<file path="src/rtl/mbist_march_ctrl.sv">
// March C- memory BIST controller: sequences six march elements over addresses 0..LAST_ADDR
// and compares read data through a 2-stage pipeline matching the memory read latency.
module mbist_march_ctrl #(
    parameter int unsigned DATA_WIDTH = 8,
    parameter int unsigned ADDR_WIDTH = 4,
    parameter int unsigned LAST_ADDR  = 15
) (
    input  logic                  clk,
    input  logic                  rst_n,
    input  logic                  start,
    output logic                  busy,
    output logic                  done,
    output logic                  fail,
    output logic [ADDR_WIDTH-1:0] fail_addr,
    output logic [DATA_WIDTH-1:0] fail_data,
    output logic [DATA_WIDTH-1:0] fail_exp,
    output logic                  mem_write_read,
    output logic [ADDR_WIDTH-1:0] mem_address,
    output logic [DATA_WIDTH-1:0] mem_wdata,
    input  logic [DATA_WIDTH-1:0] mem_rdata
);

    localparam logic [ADDR_WIDTH-1:0] LAST     = ADDR_WIDTH'(LAST_ADDR);
    localparam logic [ADDR_WIDTH-1:0] ADDR_ONE = ADDR_WIDTH'(1);
    localparam logic [DATA_WIDTH-1:0] ONES     = {DATA_WIDTH{1'b1}};

    typedef enum logic [2:0] {
        StIdle, StSetup, StRead, StWrite, StDrain, StDone
    } state_e;

    state_e                state_q, state_d;
    logic [2:0]            elem_q, elem_d;
    logic [ADDR_WIDTH-1:0] addr_q, addr_d;
    logic                  drain_q, drain_d;
    logic                  accept;
    logic                  at_end;
    logic [ADDR_WIDTH-1:0] addr_step;

    logic                  v1_q, v2_q;
    logic [ADDR_WIDTH-1:0] a1_q, a2_q;
    logic [DATA_WIDTH-1:0] e1_q, e2_q;
    logic                  fail_q;
    logic [ADDR_WIDTH-1:0] fail_addr_q;
    logic [DATA_WIDTH-1:0] fail_data_q, fail_exp_q;

    // Element table: M0..M5 of March C-.
    function automatic logic elem_up(input logic [2:0] e);
        return (e == 3'd0) || (e == 3'd1) || (e == 3'd2) || (e == 3'd5);
    endfunction

    function automatic logic elem_has_read(input logic [2:0] e);
        return e != 3'd0;
    endfunction

    function automatic logic elem_has_write(input logic [2:0] e);
        return e != 3'd5;
    endfunction

    function automatic logic [DATA_WIDTH-1:0] elem_wval(input logic [2:0] e);
        return ((e == 3'd1) || (e == 3'd3)) ? ONES : '0;
    endfunction

    function automatic logic [DATA_WIDTH-1:0] elem_rexp(input logic [2:0] e);
        return ((e == 3'd2) || (e == 3'd4)) ? ONES : '0;
    endfunction

    function automatic logic [ADDR_WIDTH-1:0] elem_start(input logic [2:0] e);
        return elem_up(e) ? '0 : LAST;
    endfunction

    always_comb begin
        at_end    = elem_up(elem_q) ? (addr_q == LAST) : (addr_q == '0);
        addr_step = elem_up(elem_q) ? (addr_q + ADDR_ONE) : (addr_q - ADDR_ONE);
    end

    always_comb begin
        state_d = state_q;
        elem_d  = elem_q;
        addr_d  = addr_q;
        drain_d = drain_q;
        accept  = 1'b0;
        unique case (state_q)
            StIdle, StDone: begin
                if (start) begin
                    state_d = StSetup;
                    elem_d  = 3'd0;
                    addr_d  = '0;
                    accept  = 1'b1;
                end
            end
            StSetup: state_d = elem_has_read(elem_q) ? StRead : StWrite;
            StRead: begin
                if (elem_has_write(elem_q)) begin
                    state_d = StWrite;
                end else if (at_end) begin
                    state_d = StDrain;
                    drain_d = 1'b0;
                end else begin
                    addr_d = addr_step;
                end
            end
            StWrite: begin
                if (at_end) begin
                    elem_d  = elem_q + 3'd1;
                    addr_d  = elem_start(elem_q + 3'd1);
                    state_d = StSetup;
                end else begin
                    addr_d  = addr_step;
                    state_d = elem_has_read(elem_q) ? StRead : StWrite;
                end
            end
            StDrain: begin
                if (drain_q) begin
                    state_d = StDone;
                end else begin
                    drain_d = 1'b1;
                end
            end
            default: state_d = StIdle;
        endcase
    end

    // Memory-side outputs are purely state-decoded so reset forces them low immediately.
    always_comb begin
        busy           = (state_q == StSetup) || (state_q == StRead) ||
                         (state_q == StWrite) || (state_q == StDrain);
        done           = (state_q == StDone);
        mem_write_read = (state_q == StWrite);
        mem_address    = '0;
        mem_wdata      = '0;
        if ((state_q == StSetup) || (state_q == StRead) || (state_q == StWrite)) begin
            mem_address = addr_q;
            mem_wdata   = elem_wval(elem_q);
        end
        fail      = fail_q;
        fail_addr = fail_addr_q;
        fail_data = fail_data_q;
        fail_exp  = fail_exp_q;
    end

    always_ff @(posedge clk or negedge rst_n) begin
        if (!rst_n) begin
            state_q     <= StIdle;
            elem_q      <= 3'd0;
            addr_q      <= '0;
            drain_q     <= 1'b0;
            v1_q        <= 1'b0;
            v2_q        <= 1'b0;
            a1_q        <= '0;
            a2_q        <= '0;
            e1_q        <= '0;
            e2_q        <= '0;
            fail_q      <= 1'b0;
            fail_addr_q <= '0;
            fail_data_q <= '0;
            fail_exp_q  <= '0;
        end else begin
            state_q <= state_d;
            elem_q  <= elem_d;
            addr_q  <= addr_d;
            drain_q <= drain_d;
            v1_q    <= (state_q == StRead);
            a1_q    <= addr_q;
            e1_q    <= elem_rexp(elem_q);
            v2_q    <= v1_q;
            a2_q    <= a1_q;
            e2_q    <= e1_q;
            if (accept) begin
                fail_q      <= 1'b0;
                fail_addr_q <= '0;
                fail_data_q <= '0;
                fail_exp_q  <= '0;
            end else if (v2_q && (mem_rdata != e2_q) && !fail_q) begin
                fail_q      <= 1'b1;
                fail_addr_q <= a2_q;
                fail_data_q <= mem_rdata;
                fail_exp_q  <= e2_q;
            end
        end
    end

endmodule

</file>
<file path="config.mk">
export PLATFORM = ihp-sg13g2
export DESIGN_NAME = mbist_march_ctrl
export DESIGN_NICKNAME = d
export VERILOG_FILES = /design/src/rtl/mbist_march_ctrl.sv
export SDC_FILE = /design/constraint.sdc
export NUM_CORES = 1
export LEC_CHECK = 0
export BUFFER_PORTS_ARGS = -buffer_cell sg13g2_buf_2
export CORE_UTILIZATION = 45
export DETAILED_ROUTE_END_ITERATION = 16
export MAX_ROUTING_LAYER = Metal4
export PLACE_DENSITY = 0.79
export SLEW_MARGIN = 30
export SYNTH_ARGS = -nofsm -noshare
export SYNTH_HDL_FRONTEND = slang
export SYNTH_SLANG_ARGS = --single-unit
</file>
<file path="constraint.sdc">
create_clock -name clk -period 3.34 [get_ports clk]
set_input_delay 0.334 -clock clk [delete_from_list [all_inputs] [get_ports clk]]
set_output_delay 0.334 -clock clk [all_outputs]
set_load 0.02 [all_outputs]
</file>
<file path="ihp-sg13g2_excerpts/config.mk">
# Some lines of ihp-sg13g2/config.mk
# A value set with ?= is a default, which the design's own settings replace.
export DONT_USE_CELLS += \
sg13g2_lgcp_1 \
sg13g2_sighold \
sg13g2_slgcp_1 \
sg13g2_dfrbp_2
export IO_PLACER_V ?= Metal2
export IO_PLACER_H ?= Metal3
export MIN_ROUTING_LAYER    ?= Metal2
export MAX_ROUTING_LAYER    ?= Metal5
</file>
<file path="ihp-sg13g2_excerpts/tech.lef">
# Some lines of ihp-sg13g2/lef/sg13g2_tech.lef
LAYER Metal2
  TYPE ROUTING ;
  DIRECTION VERTICAL ;
  PITCH 0.48 ;
  WIDTH 0.20 ;
END Metal2
LAYER Metal3
  TYPE ROUTING ;
  DIRECTION HORIZONTAL ;
  PITCH 0.42 ;
  WIDTH 0.20 ;
END Metal3
LAYER Metal4
  TYPE ROUTING ;
  DIRECTION VERTICAL ;
  PITCH 0.48 ;
  WIDTH 0.20 ;
END Metal4
LAYER Metal5
  TYPE ROUTING ;
  DIRECTION HORIZONTAL ;
  PITCH 0.42 ;
  WIDTH 0.20 ;
END Metal5
# Some lines of ihp-sg13g2/lef/sg13g2_stdcell.lef
SITE CoreSite
  CLASS CORE ;
  SIZE 0.48 BY 3.78 ;
END CoreSite
</file>
<file path="ihp-sg13g2_excerpts/setRC.tcl">
# Some lines of ihp-sg13g2/setRC.tcl
# Resistance in kohm and capacitance in pF, per um of wire. Final timing uses extracted values instead.
set_layer_rc -layer Metal2 -resistance 2.53519E-03 -capacitance 1.69121E-04
set_layer_rc -layer Metal3 -resistance 1.54329E-03 -capacitance 1.82832E-04
set_layer_rc -layer Metal4 -resistance 6.31424E-04 -capacitance 1.66454E-04
set_layer_rc -layer Metal5 -resistance 6.84051E-04 -capacitance 8.57431E-05
set_wire_rc -signal -resistance 2.07259E-03 -capacitance 1.73072E-04
set_wire_rc -clock -resistance 2.48603E-03 -capacitance 1.44812E-04
</file>
<file path="ihp-sg13g2_excerpts/cells.lib">
/* Parts of the Liberty data used for synthesis and timing (excerpt, values as in the source).
   Cells: for some kinds of gate, the type with the most total area after synthesis of run 1. Some
   cells of the worst setup path after layout of run 1 are included. Delay tables are given for some
   arcs of that path, cut to the rows and columns near its slews and loads. Everything else is left
   out. */
/* ihp-sg13g2/lib/sg13g2_stdcell_typ_1p20V_25C.lib */
library (sg13g2_stdcell_typ_1p20V_25C) {
  delay_model : table_lookup;
  capacitive_load_unit (1,pf);
  leakage_power_unit : "1pW";
  time_unit : "1ns";
  voltage_unit : "1V";
  input_threshold_pct_fall : 50;
  input_threshold_pct_rise : 50;
  nom_temperature : 25;
  nom_voltage : 1.2;
  output_threshold_pct_fall : 50;
  output_threshold_pct_rise : 50;
  slew_lower_threshold_pct_fall : 20;
  slew_lower_threshold_pct_rise : 20;
  slew_upper_threshold_pct_fall : 80;
  slew_upper_threshold_pct_rise : 80;
  operating_conditions (sg13g2_stdcell_typ_1p20V_25C) {
    process : 1;
    temperature : 25;
    voltage : 1.2;
  }
  lu_table_template (TIMING_DELAY_7x7ds1) {
    variable_1 : input_net_transition;
    variable_2 : total_output_net_capacitance;
  }
  cell (sg13g2_buf_1) {
    area : 7.2576;
    cell_leakage_power : 110.317;
    pin (X) {
      direction : "output";
      function : "A";
      max_capacitance : 0.3;
      timing () {
        related_pin : "A";
        timing_sense : positive_unate;
        timing_type : combinational;
        cell_rise (TIMING_DELAY_7x7ds1) {
          index_1 ("0.0966, 0.174");
          index_2 ("0.001, 0.0234, 0.039, 0.0648");
          values ( \
            "0.0829743, 0.149228, 0.192875, 0.26469", \
            "0.103788, 0.170779, 0.214343, 0.286279" \
          );
        }
      }
    }
    pin (A) {
      direction : "input";
      capacitance : 0.00226339;
    }
  }
  cell (sg13g2_dfrbpq_1) {
    area : 48.9888;
    cell_leakage_power : 510.516;
    pin (Q) {
      direction : "output";
      function : "IQ";
      max_capacitance : 0.3;
      timing () {
        related_pin : "CLK";
        timing_sense : non_unate;
        timing_type : rising_edge;
        cell_rise (TIMING_DELAY_7x7ds1) {
          index_1 ("0.0186, 0.0966, 0.174");
          index_2 ("0.001, 0.0234, 0.039");
          values ( \
            "0.156312, 0.221556, 0.264872", \
            "0.193883, 0.259702, 0.303134", \
            "0.219552, 0.28525, 0.328671" \
          );
        }
      }
    }
    pin (CLK) {
      direction : "input";
      capacitance : 0.00276968;
    }
    pin (D) {
      direction : "input";
      capacitance : 0.00141962;
    }
    pin (RESET_B) {
      direction : "input";
      capacitance : 0.00508666;
    }
    ff (IQ,IQN) {
      clear : "RESET_B'";
      clocked_on : "CLK";
      next_state : "D";
    }
  }
  cell (sg13g2_inv_1) {
    area : 5.4432;
    pin (Y) {
      direction : "output";
      function : "!(A)";
      max_capacitance : 0.3;
      timing () {
        related_pin : "A";
        timing_sense : negative_unate;
        timing_type : combinational;
        cell_rise (TIMING_DELAY_7x7ds1) {
          index_1 ("0.0186, 0.0966, 0.174");
          index_2 ("0.0234, 0.039, 0.0648");
          values ( \
            "0.0848969, 0.128137, 0.199515", \
            "0.127379, 0.172342, 0.243951", \
            "0.16103, 0.211237, 0.285953" \
          );
        }
      }
    }
    pin (A) {
      direction : "input";
      capacitance : 0.00286745;
    }
  }
  cell (sg13g2_mux2_2) {
    area : 19.9584;
    cell_leakage_power : 309.292;
    pin (X) {
      direction : "output";
      function : "(!S*A0)+(S*A1)";
      max_capacitance : 0.6;
    }
    pin (A0) {
      direction : "input";
      capacitance : 0.00277208;
    }
    pin (A1) {
      direction : "input";
      capacitance : 0.00287527;
    }
    pin (S) {
      direction : "input";
      capacitance : 0.00504218;
    }
  }
  cell (sg13g2_nand2_1) {
    area : 7.2576;
    cell_leakage_power : 81.2456;
    pin (Y) {
      direction : "output";
      function : "!(A*B)";
      max_capacitance : 0.3;
      timing () {
        related_pin : "B";
        timing_sense : negative_unate;
        timing_type : combinational;
        cell_fall (TIMING_DELAY_7x7ds1) {
          index_1 ("0.0966, 0.174, 0.3294, 0.6408");
          index_2 ("0.001, 0.0234, 0.039");
          values ( \
            "0.0596944, 0.16506, 0.229528", \
            "0.0739712, 0.196359, 0.264002", \
            "0.0923331, 0.247586, 0.323694", \
            "0.116725, 0.327295, 0.421046" \
          );
        }
      }
    }
    pin (A) {
      direction : "input";
      capacitance : 0.00288593;
    }
    pin (B) {
      direction : "input";
      capacitance : 0.00297812;
    }
  }
  cell (sg13g2_nor2b_1) {
    area : 9.072;
    pin (Y) {
      direction : "output";
      function : "!(A+!B_N)";
      max_capacitance : 0.3;
      timing () {
        related_pin : "B_N";
        timing_sense : positive_unate;
        timing_type : combinational;
        cell_rise (TIMING_DELAY_7x7ds1) {
          index_1 ("0.0966, 0.174");
          index_2 ("0.001, 0.0234");
          values ( \
            "0.105429, 0.236985", \
            "0.126989, 0.258726" \
          );
        }
      }
    }
    pin (A) {
      direction : "input";
      capacitance : 0.00292348;
    }
    pin (B_N) {
      direction : "input";
      capacitance : 0.00226593;
    }
  }
  cell (sg13g2_o21ai_1) {
    area : 9.072;
    cell_leakage_power : 126.64;
    pin (Y) {
      direction : "output";
      function : "!((A1+A2)*B1)";
      max_capacitance : 0.3;
    }
    pin (A1) {
      direction : "input";
      capacitance : 0.00337155;
    }
    pin (A2) {
      direction : "input";
      capacitance : 0.0033406;
    }
    pin (B1) {
      direction : "input";
      capacitance : 0.00320963;
    }
  }
}
</file>
Cells and area after synthesis of run 1, for the excerpt's cell types
{"cell_type": "dfrbpq_1", "count": 37, "total_area_um2": 1812.6}
{"cell_type": "o21ai_1", "count": 25, "total_area_um2": 226.8}
{"cell_type": "nand2_1", "count": 25, "total_area_um2": 181.4}
{"cell_type": "buf_1", "count": 23, "total_area_um2": 166.9}
{"cell_type": "mux2_2", "count": 5, "total_area_um2": 99.8}
{"cell_type": "inv_1", "count": 10, "total_area_um2": 54.4}
{"cell_type": "nor2b_1", "count": 6, "total_area_um2": 54.4}
{"cell_type": "types not in the excerpt (21)", "count": 95, "total_area_um2": 986.8}
{"cell_type": "total", "count": 226, "total_area_um2": 3583.2}

Worst setup path after layout of run 1, arc by arc
Extracted parasitics: loads include the wires, and delays are computed at the effective capacitance, not at the whole load.
{"block": "layout_path_start", "path_kind": "flip-flop to output port", "launch_clock_arrival_ns": 0.2201}
{"cell_type": "dfrbpq_1", "arc": "CLK to Q", "edges": "rise to rise", "wire_delay_in_ns": 0.0000, "in_slew_ns": 0.0429, "fanout": 6, "output_load_pF": 0.0225, "arc_delay_ns": 0.2306, "out_arrival_ns": 0.4507}
{"cell_type": "buf_1", "arc": "A to X", "edges": "rise to rise", "wire_delay_in_ns": 0.0003, "in_slew_ns": 0.0981, "fanout": 8, "output_load_pF": 0.0301, "arc_delay_ns": 0.1682, "out_arrival_ns": 0.6192}
{"cell_type": "nor2b_1", "arc": "B_N to Y", "edges": "rise to rise", "wire_delay_in_ns": 0.0001, "in_slew_ns": 0.1285, "fanout": 5, "output_load_pF": 0.0230, "arc_delay_ns": 0.2437, "out_arrival_ns": 0.8630}
{"cell_type": "nand2_1", "arc": "B to Y", "edges": "rise to fall", "wire_delay_in_ns": 0.0002, "in_slew_ns": 0.2078, "fanout": 3, "output_load_pF": 0.0119, "arc_delay_ns": 0.1407, "out_arrival_ns": 1.0038}
{"cell_type": "inv_1", "arc": "A to Y", "edges": "fall to rise", "wire_delay_in_ns": 0.0001, "in_slew_ns": 0.0988, "fanout": 7, "output_load_pF": 0.0304, "arc_delay_ns": 0.1485, "out_arrival_ns": 1.1524}
{"cell_type": "buf_2", "arc": "A to X", "edges": "rise to rise", "wire_delay_in_ns": 0.0005, "in_slew_ns": 0.1343, "fanout": 1, "output_load_pF": 0.0221, "arc_delay_ns": 0.1384, "out_arrival_ns": 1.2912}
{"block": "layout_path_end", "arrival_ns": 1.2914, "t_required_ns": 3.0060, "slack_ns": 1.7146}

==> metrics.txt, run 1 <==
clock-pin slew on the worst setup and hold paths 0.04 ns; hold_buf cts 0; Initial Utilization 0.464; maximum VDD drop 0.00240 V; CP delay by family, top buffers and inverters; Startpoint Class flip-flop; Rows 23; Mapped Avg Cell Area 15.9 sq um; Die Span Y 124 um; Buf/Inv on CP 3; synth top area cells dfrbpq_1 51%, o21ai_1 6.3%, nand2_1 5.1%; H-Tree Depth 3; total gr overflow 0; RSZ-0062 raised after global routing false; FF-to-FF End addr_q[1]; core area a little under 8000 sq um; r2r startpoint elem_q[0]; dpl cell area between 3000 and 4000 sq um; Hold Worst Slack roughly 0.19 ns; final wirelength slightly above 6000 um; clock skew approximately 0.0055 ns; Crit Path Class reg -> out; pins over their fanout limit 0; reg2reg setup slack about 1.7 ns; drt via density ~6; Worst-Margin Slew between 0.4 and 0.5 ns; Req. time, crit path 3.01 ns; Placement Setup Slack 1.77 ns; worst-skew pair later-pin latency between 0.2 and 0.25 ns; WL per Instance roughly 22 um; first-pass GRT wire length slightly below 10000 um; Final HPWL DP around 4900 um; synthesis-to-finish area growth 13.3%; Pwr Density between 400 and 500 nW/um^2; post-synth cell types 28; Mapped Cells 226; worst setup path end mem_write_read; number of global-route vias before repair ~1600; Cells after DPL approximately 270; Pleak approximately 250 nW; Syn Nets ~240; Longest Clk Path Bufs 2; Non-Filler Cell Area, Final around 4000 sq um; DRC Markers 0; die area roughly 15000 sq um; # diodes 0; final core utilization 0.526; max-cap violations 0; CP max stage delay 0.24 ns; GP Congestion 0.627; Via Count 1660; power consumption about 1.8 mW; sequential element share of the synthesized area 0.506; Final Non-Filler Cells about 280; GR Util All Layers 0.0799; Final period util 0.487; crit path DAT about 1.3 ns; post-CTS sizing 0; Synth area leader dfrbpq_1; Final WS setup around 1.7 ns; CTS Root Cell buf_4; largest net degree at the start of global routing 9; Slew Limit Fails 0; TritonCTS buffer count 9; fraction of layout instances using a drive strength above 1 0.220; initial drt markers roughly 100; Sink Count 37; Slowest cell on crit path nor2b_1; crit path capture type output pin; Fillers 454; Post-DRT Antenna Nets 0; FMAX between 600 and 700 MHz; CP max FO 8; I/O pin count 47; reg2reg path depth 6; Hold WC Path Type reg -> reg; Period minus WS final 1.63 ns; Levels on crit path 5; Final Hold Fails 0; tap cell count 0; YS warnings 1; setup TNS 0 ns; DRT Pass-1 Iters 4; CTS tree built; status finished clean; Synth top area share 0.506; die width around 120 um; worst setup path startpoint state_q[1]; Syn Std Cell Area 3580 sq um; Rel. slew slack 0.809; nets 287; crit-path cells buf_1 -> nor2b_1 -> nand2_1 -> inv_1 -> buf_2; Setup Buffers After CTS 0; Port Buf Inserts 46; post-synthesis register bit count 37; initial antenna violation count 0; count of final setup violators 0
worst min path at each step:
| stage | start | to | slack [ns] | depth (start not counted) |
|---|---|---|---|---|
| after global placement | a1_q[1] | a2_q[1] | 0.18 | 0 |
| after floorplan | a1_q[0] | a2_q[0] | 0.18 | 0 |
| final | a1_q[0] | a2_q[0] | 0.19 | 0 |
| after global routing | a1_q[2] | a2_q[2] | 0.20 | 0 |
| after CTS | a1_q[0] | a2_q[0] | 0.19 | 0 |
| after detailed placement | a1_q[0] | a2_q[0] | 0.18 | 0 |
worst reg2reg max path, delay by kind of cell (launching register included):
kind | cells | stage delay (ns)
AO/OA/AOI/OAI | 2 | 0.48
multiplexers | 2 | 0.47
buffers and inverters | 2 | 0.31
flip-flops | 1 | 0.23
routing by layer:
layer | GRT usage | vias up | routed length (um)
Metal5 | - | - | 0
Metal4 | 0 | 0 | 52
Metal3 | 0.0977 | 19 | 3030
Metal2 | 0.136 | 743 | 3120
Metal1 | - | 898 | -
layout by cell type (no fill, tap or decap), types with 2 or more instances in the layout:
| master | synthesis | routed |
|---|---|---|
| and4_1 | 2 | 2 |
| nand3b_1 | 4 | 4 |
| nand2b_1 | 2 | 2 |
| xnor2_1 | 4 | 4 |
| inv_1 | 10 | 13 |
| nor2_1 | 13 | 13 |
| dfrbpq_1 | 37 | 37 |
| nor4_1 | 4 | 4 |
| nand3_1 | 19 | 19 |
| mux2_2 | 5 | 5 |
| a21o_1 | 4 | 4 |
| buf_4 | 0 | 9 |
| nand2_1 | 25 | 25 |
| nor2b_1 | 6 | 6 |
| buf_1 | 23 | 21 |
| o21ai_1 | 25 | 25 |
| a22oi_1 | 6 | 6 |
| a21oi_1 | 6 | 6 |
| and3_1 | 3 | 3 |
| and2_1 | 4 | 4 |
| or3_1 | 2 | 2 |
| nor3_1 | 10 | 10 |
| nand4_1 | 3 | 3 |
| buf_2 | 3 | 46 |
layout make-up:
type	count	area, sq um	area share
multi-input cells	151	1480	0.363
clock buffers	9	131	0.0322
repair buffers	67	570	0.140
clock inverters	3	16.3	0.00402
flip-flops and latches	37	1810	0.447
inverters	10	54.4	0.0134
report_power, final:
part / switching, mW / internal (mW)
registers: 0.0693 / 0.859
logic: 0.395 / 0.275
clock network: 0.0973 / 0.101
total: 0.562 / 1.23
sequential cells by signal (all words and copies together) (netlist names):
signal / flops
fail_data: 8
a1_q: 4
a2_q: 4
addr_q: 4
fail_addr: 4
elem_q: 3
state_q: 3
drain_q: 1
e1_q: 1
e2_q: 1
fail: 1
fail_exp: 1
v1_q: 1
v2_q: 1
cells in the mapped netlist:
master,instances
nand2b_1,2
and2_1,4
inv_1,10
nand3_1,19
or3_2,1
nor3_1,10
xnor2_1,4
a221oi_1,1
nand2_1,25
nand3b_1,4
nand4_1,3
buf_1,23
or3_1,2
dfrbpq_1,37
and4_1,2
buf_8,2
nor2_1,13
nor2b_1,6
mux2_2,5
and3_1,3
a21oi_1,6
or4_1,1
a22oi_1,6
or2_1,1
buf_2,3
o21ai_1,25
a21o_1,4
nor4_1,4
cells by family (layout without fill, tap and decap cells):
family	Yosys count	count (layout)	synth area share
simple gates	100	100	0.253
mux	5	5	0.0278
flops	37	37	0.506
xor+xnor	4	4	0.0162
compound gates	42	42	0.115
buf+inv	38	89	0.0825
(Power assumes the default switching activity.)
==> run 2: changes to the inputs <==
Settings changed: ABC_AREA set to 1.
Clock period 3.34 ns to 1.65 ns, I/O delays scaled along.
==> metrics.txt, run 2 <==
CTS tree built; largest net degree at the start of global routing 9 (unchanged); GR Util All Layers 0.0791 (-0.000815); synthesis-to-finish area growth 15.2%; Mapped Cells 223 (-1.3%); drt via density 5.52 (-7.8%); Period minus WS final roughly 1.3 ns; core area 7220 sq um (-6.4%); post-synthesis register bit count 37 (unchanged); H-Tree Depth 3 (unchanged); clock share of power 0.111 (about the same); final core utilization 0.545 (+0.0195); FF-to-FF End fail_addr[2]; max-cap violations 0 (unchanged); crit path capture type output pin; Synth top area share 0.530 (+0.0244); DRC Markers 0 (unchanged); tap cell count 0 (unchanged); synth cell count leaders 39 x nand2_1, 37 x dfrbpq_1, 32 x nand3_1, 17 x inv_1, 17 x nor2_1; total gr overflow 0 (unchanged); RSZ-0062 raised after global routing false; Initial Utilization 0.473 (+0.00897); Cells after DPL 265 (unchanged); final wirelength 5670 um (-8.5%); setup TNS 0 ns (unchanged); Comb power frac 0.360 (-0.013); Placement Setup Slack 0.392 ns (-1.38 ns); Final WS setup 0.310 ns (-1.40 ns); fraction of layout instances using a drive strength above 1 0.289 (+0.0686); worst-skew pair later-pin latency 0.22 ns (about the same); initial antenna violation count 0 (unchanged); Post-DRT Antenna Nets 0 (unchanged); pins over their fanout limit 0 (unchanged); Non-Filler Cell Area, Final 3940 sq um (-3.0%); reg2reg path depth 8 (+2); clock-pin slew on the worst setup and hold paths 0.04 ns (about the same); Pleak 224 nW (-9.7%); hold wc startpoint mem_rdata[2]; synth top area cells dfrbpq_1 53%, nand3_1 8.5%, nand2_1 8.3%; Via Count 1530 (-7.8%); Syn Nets 234 (-1.3%); Setup Buffers After CTS 0 (unchanged); Final HPWL DP 4660 um (-5.0%); Largest register FFs 8 (unchanged); count of final setup violators 0 (unchanged); initial drt markers 63 (-38%); Rows 22 (-4.3%); r2r startpoint state_q[0]; Final Non-Filler Cells 277 (unchanged); Die Span Y 122 um (-1.7%); reg2reg setup slack 0.45 ns (-1.28 ns); Final Hold Fails 0 (unchanged); crit path DAT 1.17 ns (-0.12 ns); Sink Count 37 (unchanged); I/O pin count 47 (unchanged); sequential element share of the synthesized area 0.530 (+0.0244); Synth area leader dfrbpq_1; die area 14900 sq um (-3.3%); WL per Instance 20.5 um (-8.5%); area occupied by multi-input gates 1300 sq um (-12%); Final period util 0.812; Top FF cell, synth dfrbpq_1; Hold Crit Endpoint fail_data[2]; Mapped Avg Cell Area 15.3 sq um (-3.3%); power consumption 3.56 mW (+98%); Crit Path Class reg -> out; Port Buf Inserts 46 (unchanged); dpl cell area 3780 sq um (-3.2%); sequential cell area 1810 sq um (unchanged); TritonCTS buffer count 9 (unchanged); GP Congestion 0.721 (+15%); most common cell after layout, fill and taps aside buf_2; Hold WC Path Type in -> reg; Rel. slew slack 0.912 (+0.103); Fillers 420 (-7.5%); Hold Worst Slack 0.123 ns (-0.0708 ns); maximum VDD drop 0.00565 V (+130%); Slew Limit Fails 0 (unchanged); die width 122 um (-1.7%); YS warnings 1 (unchanged); Longest Clk Path Bufs 2 (unchanged); switching power 1.13 mW (+100%); FMAX roughly 750 MHz; most frequent cell after synthesis nand2_1; CTS Root Cell buf_4; post-synth cell types 25 (-11%); CP max FO 8 (unchanged); Startpoint Class flip-flop; Pint 2.43 mW (+97%); number of global-route vias before repair 1591 (-1.8%); DRT Pass-1 Iters 4 (unchanged); Worst Hold Depth 3 (+3); sw frac 0.318 (+0.00521); nets 287 (unchanged); Reg power frac 0.530 (+0.013); Syn Std Cell Area 3420 sq um (-4.6%); Worst-Margin Slew 0.220 ns (-0.257 ns); first-pass GRT wire length 9270 um (-6.7%); status finished clean; Req. time, crit path 1.48 ns (-1.53 ns); commonest non-fill, non-tap cells in the layout 46 x buf_2, 39 x nand2_1, 37 x dfrbpq_1; # diodes 0 (unchanged); clock skew 0.00362 ns (-0.00190 ns); Pwr Density 904 nW/um^2 (+100%)
==> run 2: cell types whose count changed after synthesis, sizes merged, moves of 4 or more <==
cell    change
a22oi       -4
o21ai      -19
nand3      +13
buf        -10
nor2b       -5
nand3b      -4
inv        +14
nand2      +24
nor3        -4
a21oi       +7
nor2        +7
mux2        -5
==> run 2: repair_timing <==
item                                    CTS  global route
hold buffers                              0             0
endpoints found under the setup margin    0             8
gates resized for setup                   0             1
==> run 2: kinds of logic after synthesis <==
group | Yosys count | share of synthesized area
xor gates and xnor gates | 4 | 0.0170
buffers and inverters | 42 | 0.0908
AOI/OAI and AO/OA | 22 | 0.0621
DFF | 37 | 0.530
and+or+nand+nor | 118 | 0.300
==> run 2: layer usage <==
layer,vias to the layer above,global-route usage,wire (um)
Metal5,-,-,0
Metal4,0,0,73
Metal3,19,0.0985,2810
Metal2,659,0.133,2780
Metal1,852,-,-
==> run 2: worst max-delay path: stages (launching register included) <==
cell and delay, ns:
dfrbpq_1 0.26, inv_2 0.05, a21oi_1 0.14, inv_1 0.14, nor3_2 0.19, buf_2 0.16
==> run 2: power by group through the flow <==
stage	Clock, mW	Sequential, mW	Combinational [mW]
2_1_floorplan	0	1.95	0.853
6_report	0.394	1.89	1.28
5_1_grt	0.449	1.92	1.44
3_5_place_dp	0	1.90	1.28
4_1_cts	0.408	1.89	1.29
3_3_place_gp	0	1.89	1.26
==> run 2: worst max-delay path by stage <==
stage	startpoint	depth (start not counted)	endpoint
after global routing	state_q[0]	5	mem_wdata[1]
after floorplan	state_q[0]	5	mem_wdata[1]
final	state_q[0]	5	mem_wdata[1]
after CTS	state_q[0]	5	mem_wdata[4]
after global placement	state_q[0]	5	mem_wdata[6]
after detailed placement	state_q[0]	5	mem_wdata[4]
==> run 2: layout make-up <==
type / instances / area share
sequential: 37 / 0.460
multi-input combinational: 144 / 0.331
timing repair buffer: 60 / 0.132
inverter: 24 / 0.0401
clock buffer: 9 / 0.0332
clock inverter: 3 / 0.00415
==> run 3: changes to the inputs <==
Clock period 1.65 ns to 1.39 ns, I/O delays scaled along.
==> metrics.txt, run 3 (synthesis gave the netlist of run 2 again) <==
CTS tree built; Metal2 wire length 2930 um (+5.1%); Longest Clk Path Bufs 2 (unchanged); post-CTS sizing 1 (+1); Final period util 0.896; Post-DRT Antenna Nets 0 (unchanged); worst-skew pair later-pin latency 0.23 ns (about the same); FF-to-FF End fail_data[5]; Buf/Inv on CP 4 (+1); clock-pin slew on the worst setup and hold paths 0.04 ns (about the same); initial drt markers 101 (+60%); CP delay by family, top buffers and inverters; nets 288 (+0.35%); Final HPWL DP 4830 um (+3.8%); tap cell count 0 (unchanged); maximum VDD drop 0.00811 V (+44%); hold wc startpoint mem_rdata[2]; first-pass GRT wire length 9720 um (+4.9%); Hold WC Path Type in -> reg; GP Congestion 0.696 (-3.4%); Largest register FFs 8 (unchanged); FMAX ~800 MHz; Die Span Y 122 um (unchanged); setup TNS 0 ns (unchanged); Startpoint Class flip-flop; final core utilization 0.547 (+0.00151); fraction of layout instances using a drive strength above 1 0.299 (+0.00975); pins over their fanout limit 0 (unchanged); area occupied by multi-input gates 1300 sq um (-0.14%); die width 122 um (unchanged); Rel. slew slack 0.901 (-0.0111); CP max FO 8 (unchanged); total gr overflow 0 (unchanged); count of final setup violators 0 (unchanged); Initial Utilization 0.473 (unchanged); status finished clean; Pwr Density 1080 nW/um^2 (+19%); r2r startpoint state_q[2]; Final Hold Fails 0 (unchanged); reg2reg setup slack 0.23 ns (-0.22 ns); Port Buf Inserts 46 (unchanged); crit path capture type output pin; Via Count 1560 (+2.0%); most common cell after layout, fill and taps aside buf_2; sequential cell area 1810 sq um (unchanged); Slew Limit Fails 0 (unchanged); CTS Root Cell buf_4; largest net degree at the start of global routing 9 (unchanged); Crit Path Class reg -> out; hold_buf cts 0 (unchanged); CP max stage delay 0.26 ns (about the same); DR WL Metal3 2840 um (+1.0%); DRC Markers 0 (unchanged); Rows 22 (unchanged); Metal4 WL post-DR 66 um (-9.6%); die area 14900 sq um (unchanged); synthesis-to-finish area growth 15.6%; reg2reg path depth 8 (unchanged); TritonCTS buffer count 9 (unchanged); I/O pin count 47 (unchanged); Slowest cell on crit path dfrbpq_1; H-Tree Depth 3 (unchanged); core area 7220 sq um (unchanged); drt via density 5.61 (+1.6%); Worst Hold Depth 3 (unchanged); commonest non-fill, non-tap cells in the layout 48 x buf_2, 39 x nand2_1, 37 x dfrbpq_1; number of global-route vias before repair 1625 (+2.1%); Sink Count 37 (unchanged); # diodes 0 (unchanged); initial antenna violation count 0 (unchanged); Worst-Margin Slew 0.248 ns (+0.0278 ns); DRT Pass-1 Iters 4 (unchanged); Req. time, crit path 1.25 ns (-0.23 ns); clock skew 0.00689 ns (+0.00327 ns); max layer used Metal4; WL per Instance 21.0 um (+2.5%); max-cap violations 0 (unchanged); Hold Crit Endpoint fail_data[2]; Pleak 225 nW (+0.16%); Period minus WS final 1.25 ns; crit-path cells inv_2 -> a21oi_2 -> inv_2 -> nor3_1 -> buf_2 -> buf_2; Setup Buffers After CTS 0 (unchanged); Fillers 416 (-0.95%); RSZ-0062 raised after global routing false; GR Util All Layers 0.0808 (+0.00165); final wirelength 5830 um (+2.9%); crit path DAT 1.11 ns (-0.06 ns)
run 3: routing by layer:
| metal | vias up | track usage |
|---|---|---|
| Metal2 | 686 | 0.140 |
| Metal4 | 0 | 0 |
| Metal5 | - | - |
| Metal3 | 16 | 0.0971 |
| Metal1 | 858 | - |
run 3: worst max-delay path by stage:
stage,start,to,cells after the start
6_report,state_q[0],mem_wdata[0],6
4_1_cts,state_q[0],mem_wdata[0],6
3_5_place_dp,state_q[0],mem_wdata[0],6
2_1_floorplan,state_q[0],mem_wdata[1],5
5_1_grt,state_q[0],mem_wdata[3],6
3_3_place_gp,state_q[0],mem_wdata[6],6
run 3: worst register-to-register path, stage delays in order, from the launching register on:
cell and delay (ns):
dfrbpq_1 0.24, inv_1 0.11, a21oi_2 0.13, nor3_2 0.08, inv_2 0.05, buf_1 0.13
buf_1 0.13, nand3_1 0.10, nand2_1 0.06
run 3: power by group:
group	total (mW)	internal (mW)	switching, mW
clock network	0.477	0.243	0.233
logic	1.54	0.578	0.960
registers	2.24	2.07	0.166
run 3: layout make-up:
class / instances / share of cell area
sequential: 37 / 0.459
inverter: 24 / 0.0404
clock buffer: 9 / 0.0331
timing repair buffer: 61 / 0.134
multi-input combinational: 144 / 0.329
clock inverter: 3 / 0.00413
run 3: through the flow:
step	power [mW]	std cells	setup slack (ns)	area (sq um)	hold WS, ns
2_1_floorplan	3.32	223	0.151	3420	0.184
3_3_place_gp	3.75	266	0.234	3790	0.184
3_5_place_dp	3.80	266	0.215	3790	0.186
4_1_cts	4.28	278	0.00385	3940	0.0916
5_1_grt	4.55	278	0.0489	3950	0.0889
6_report	4.25	278	0.145	3950	0.0972
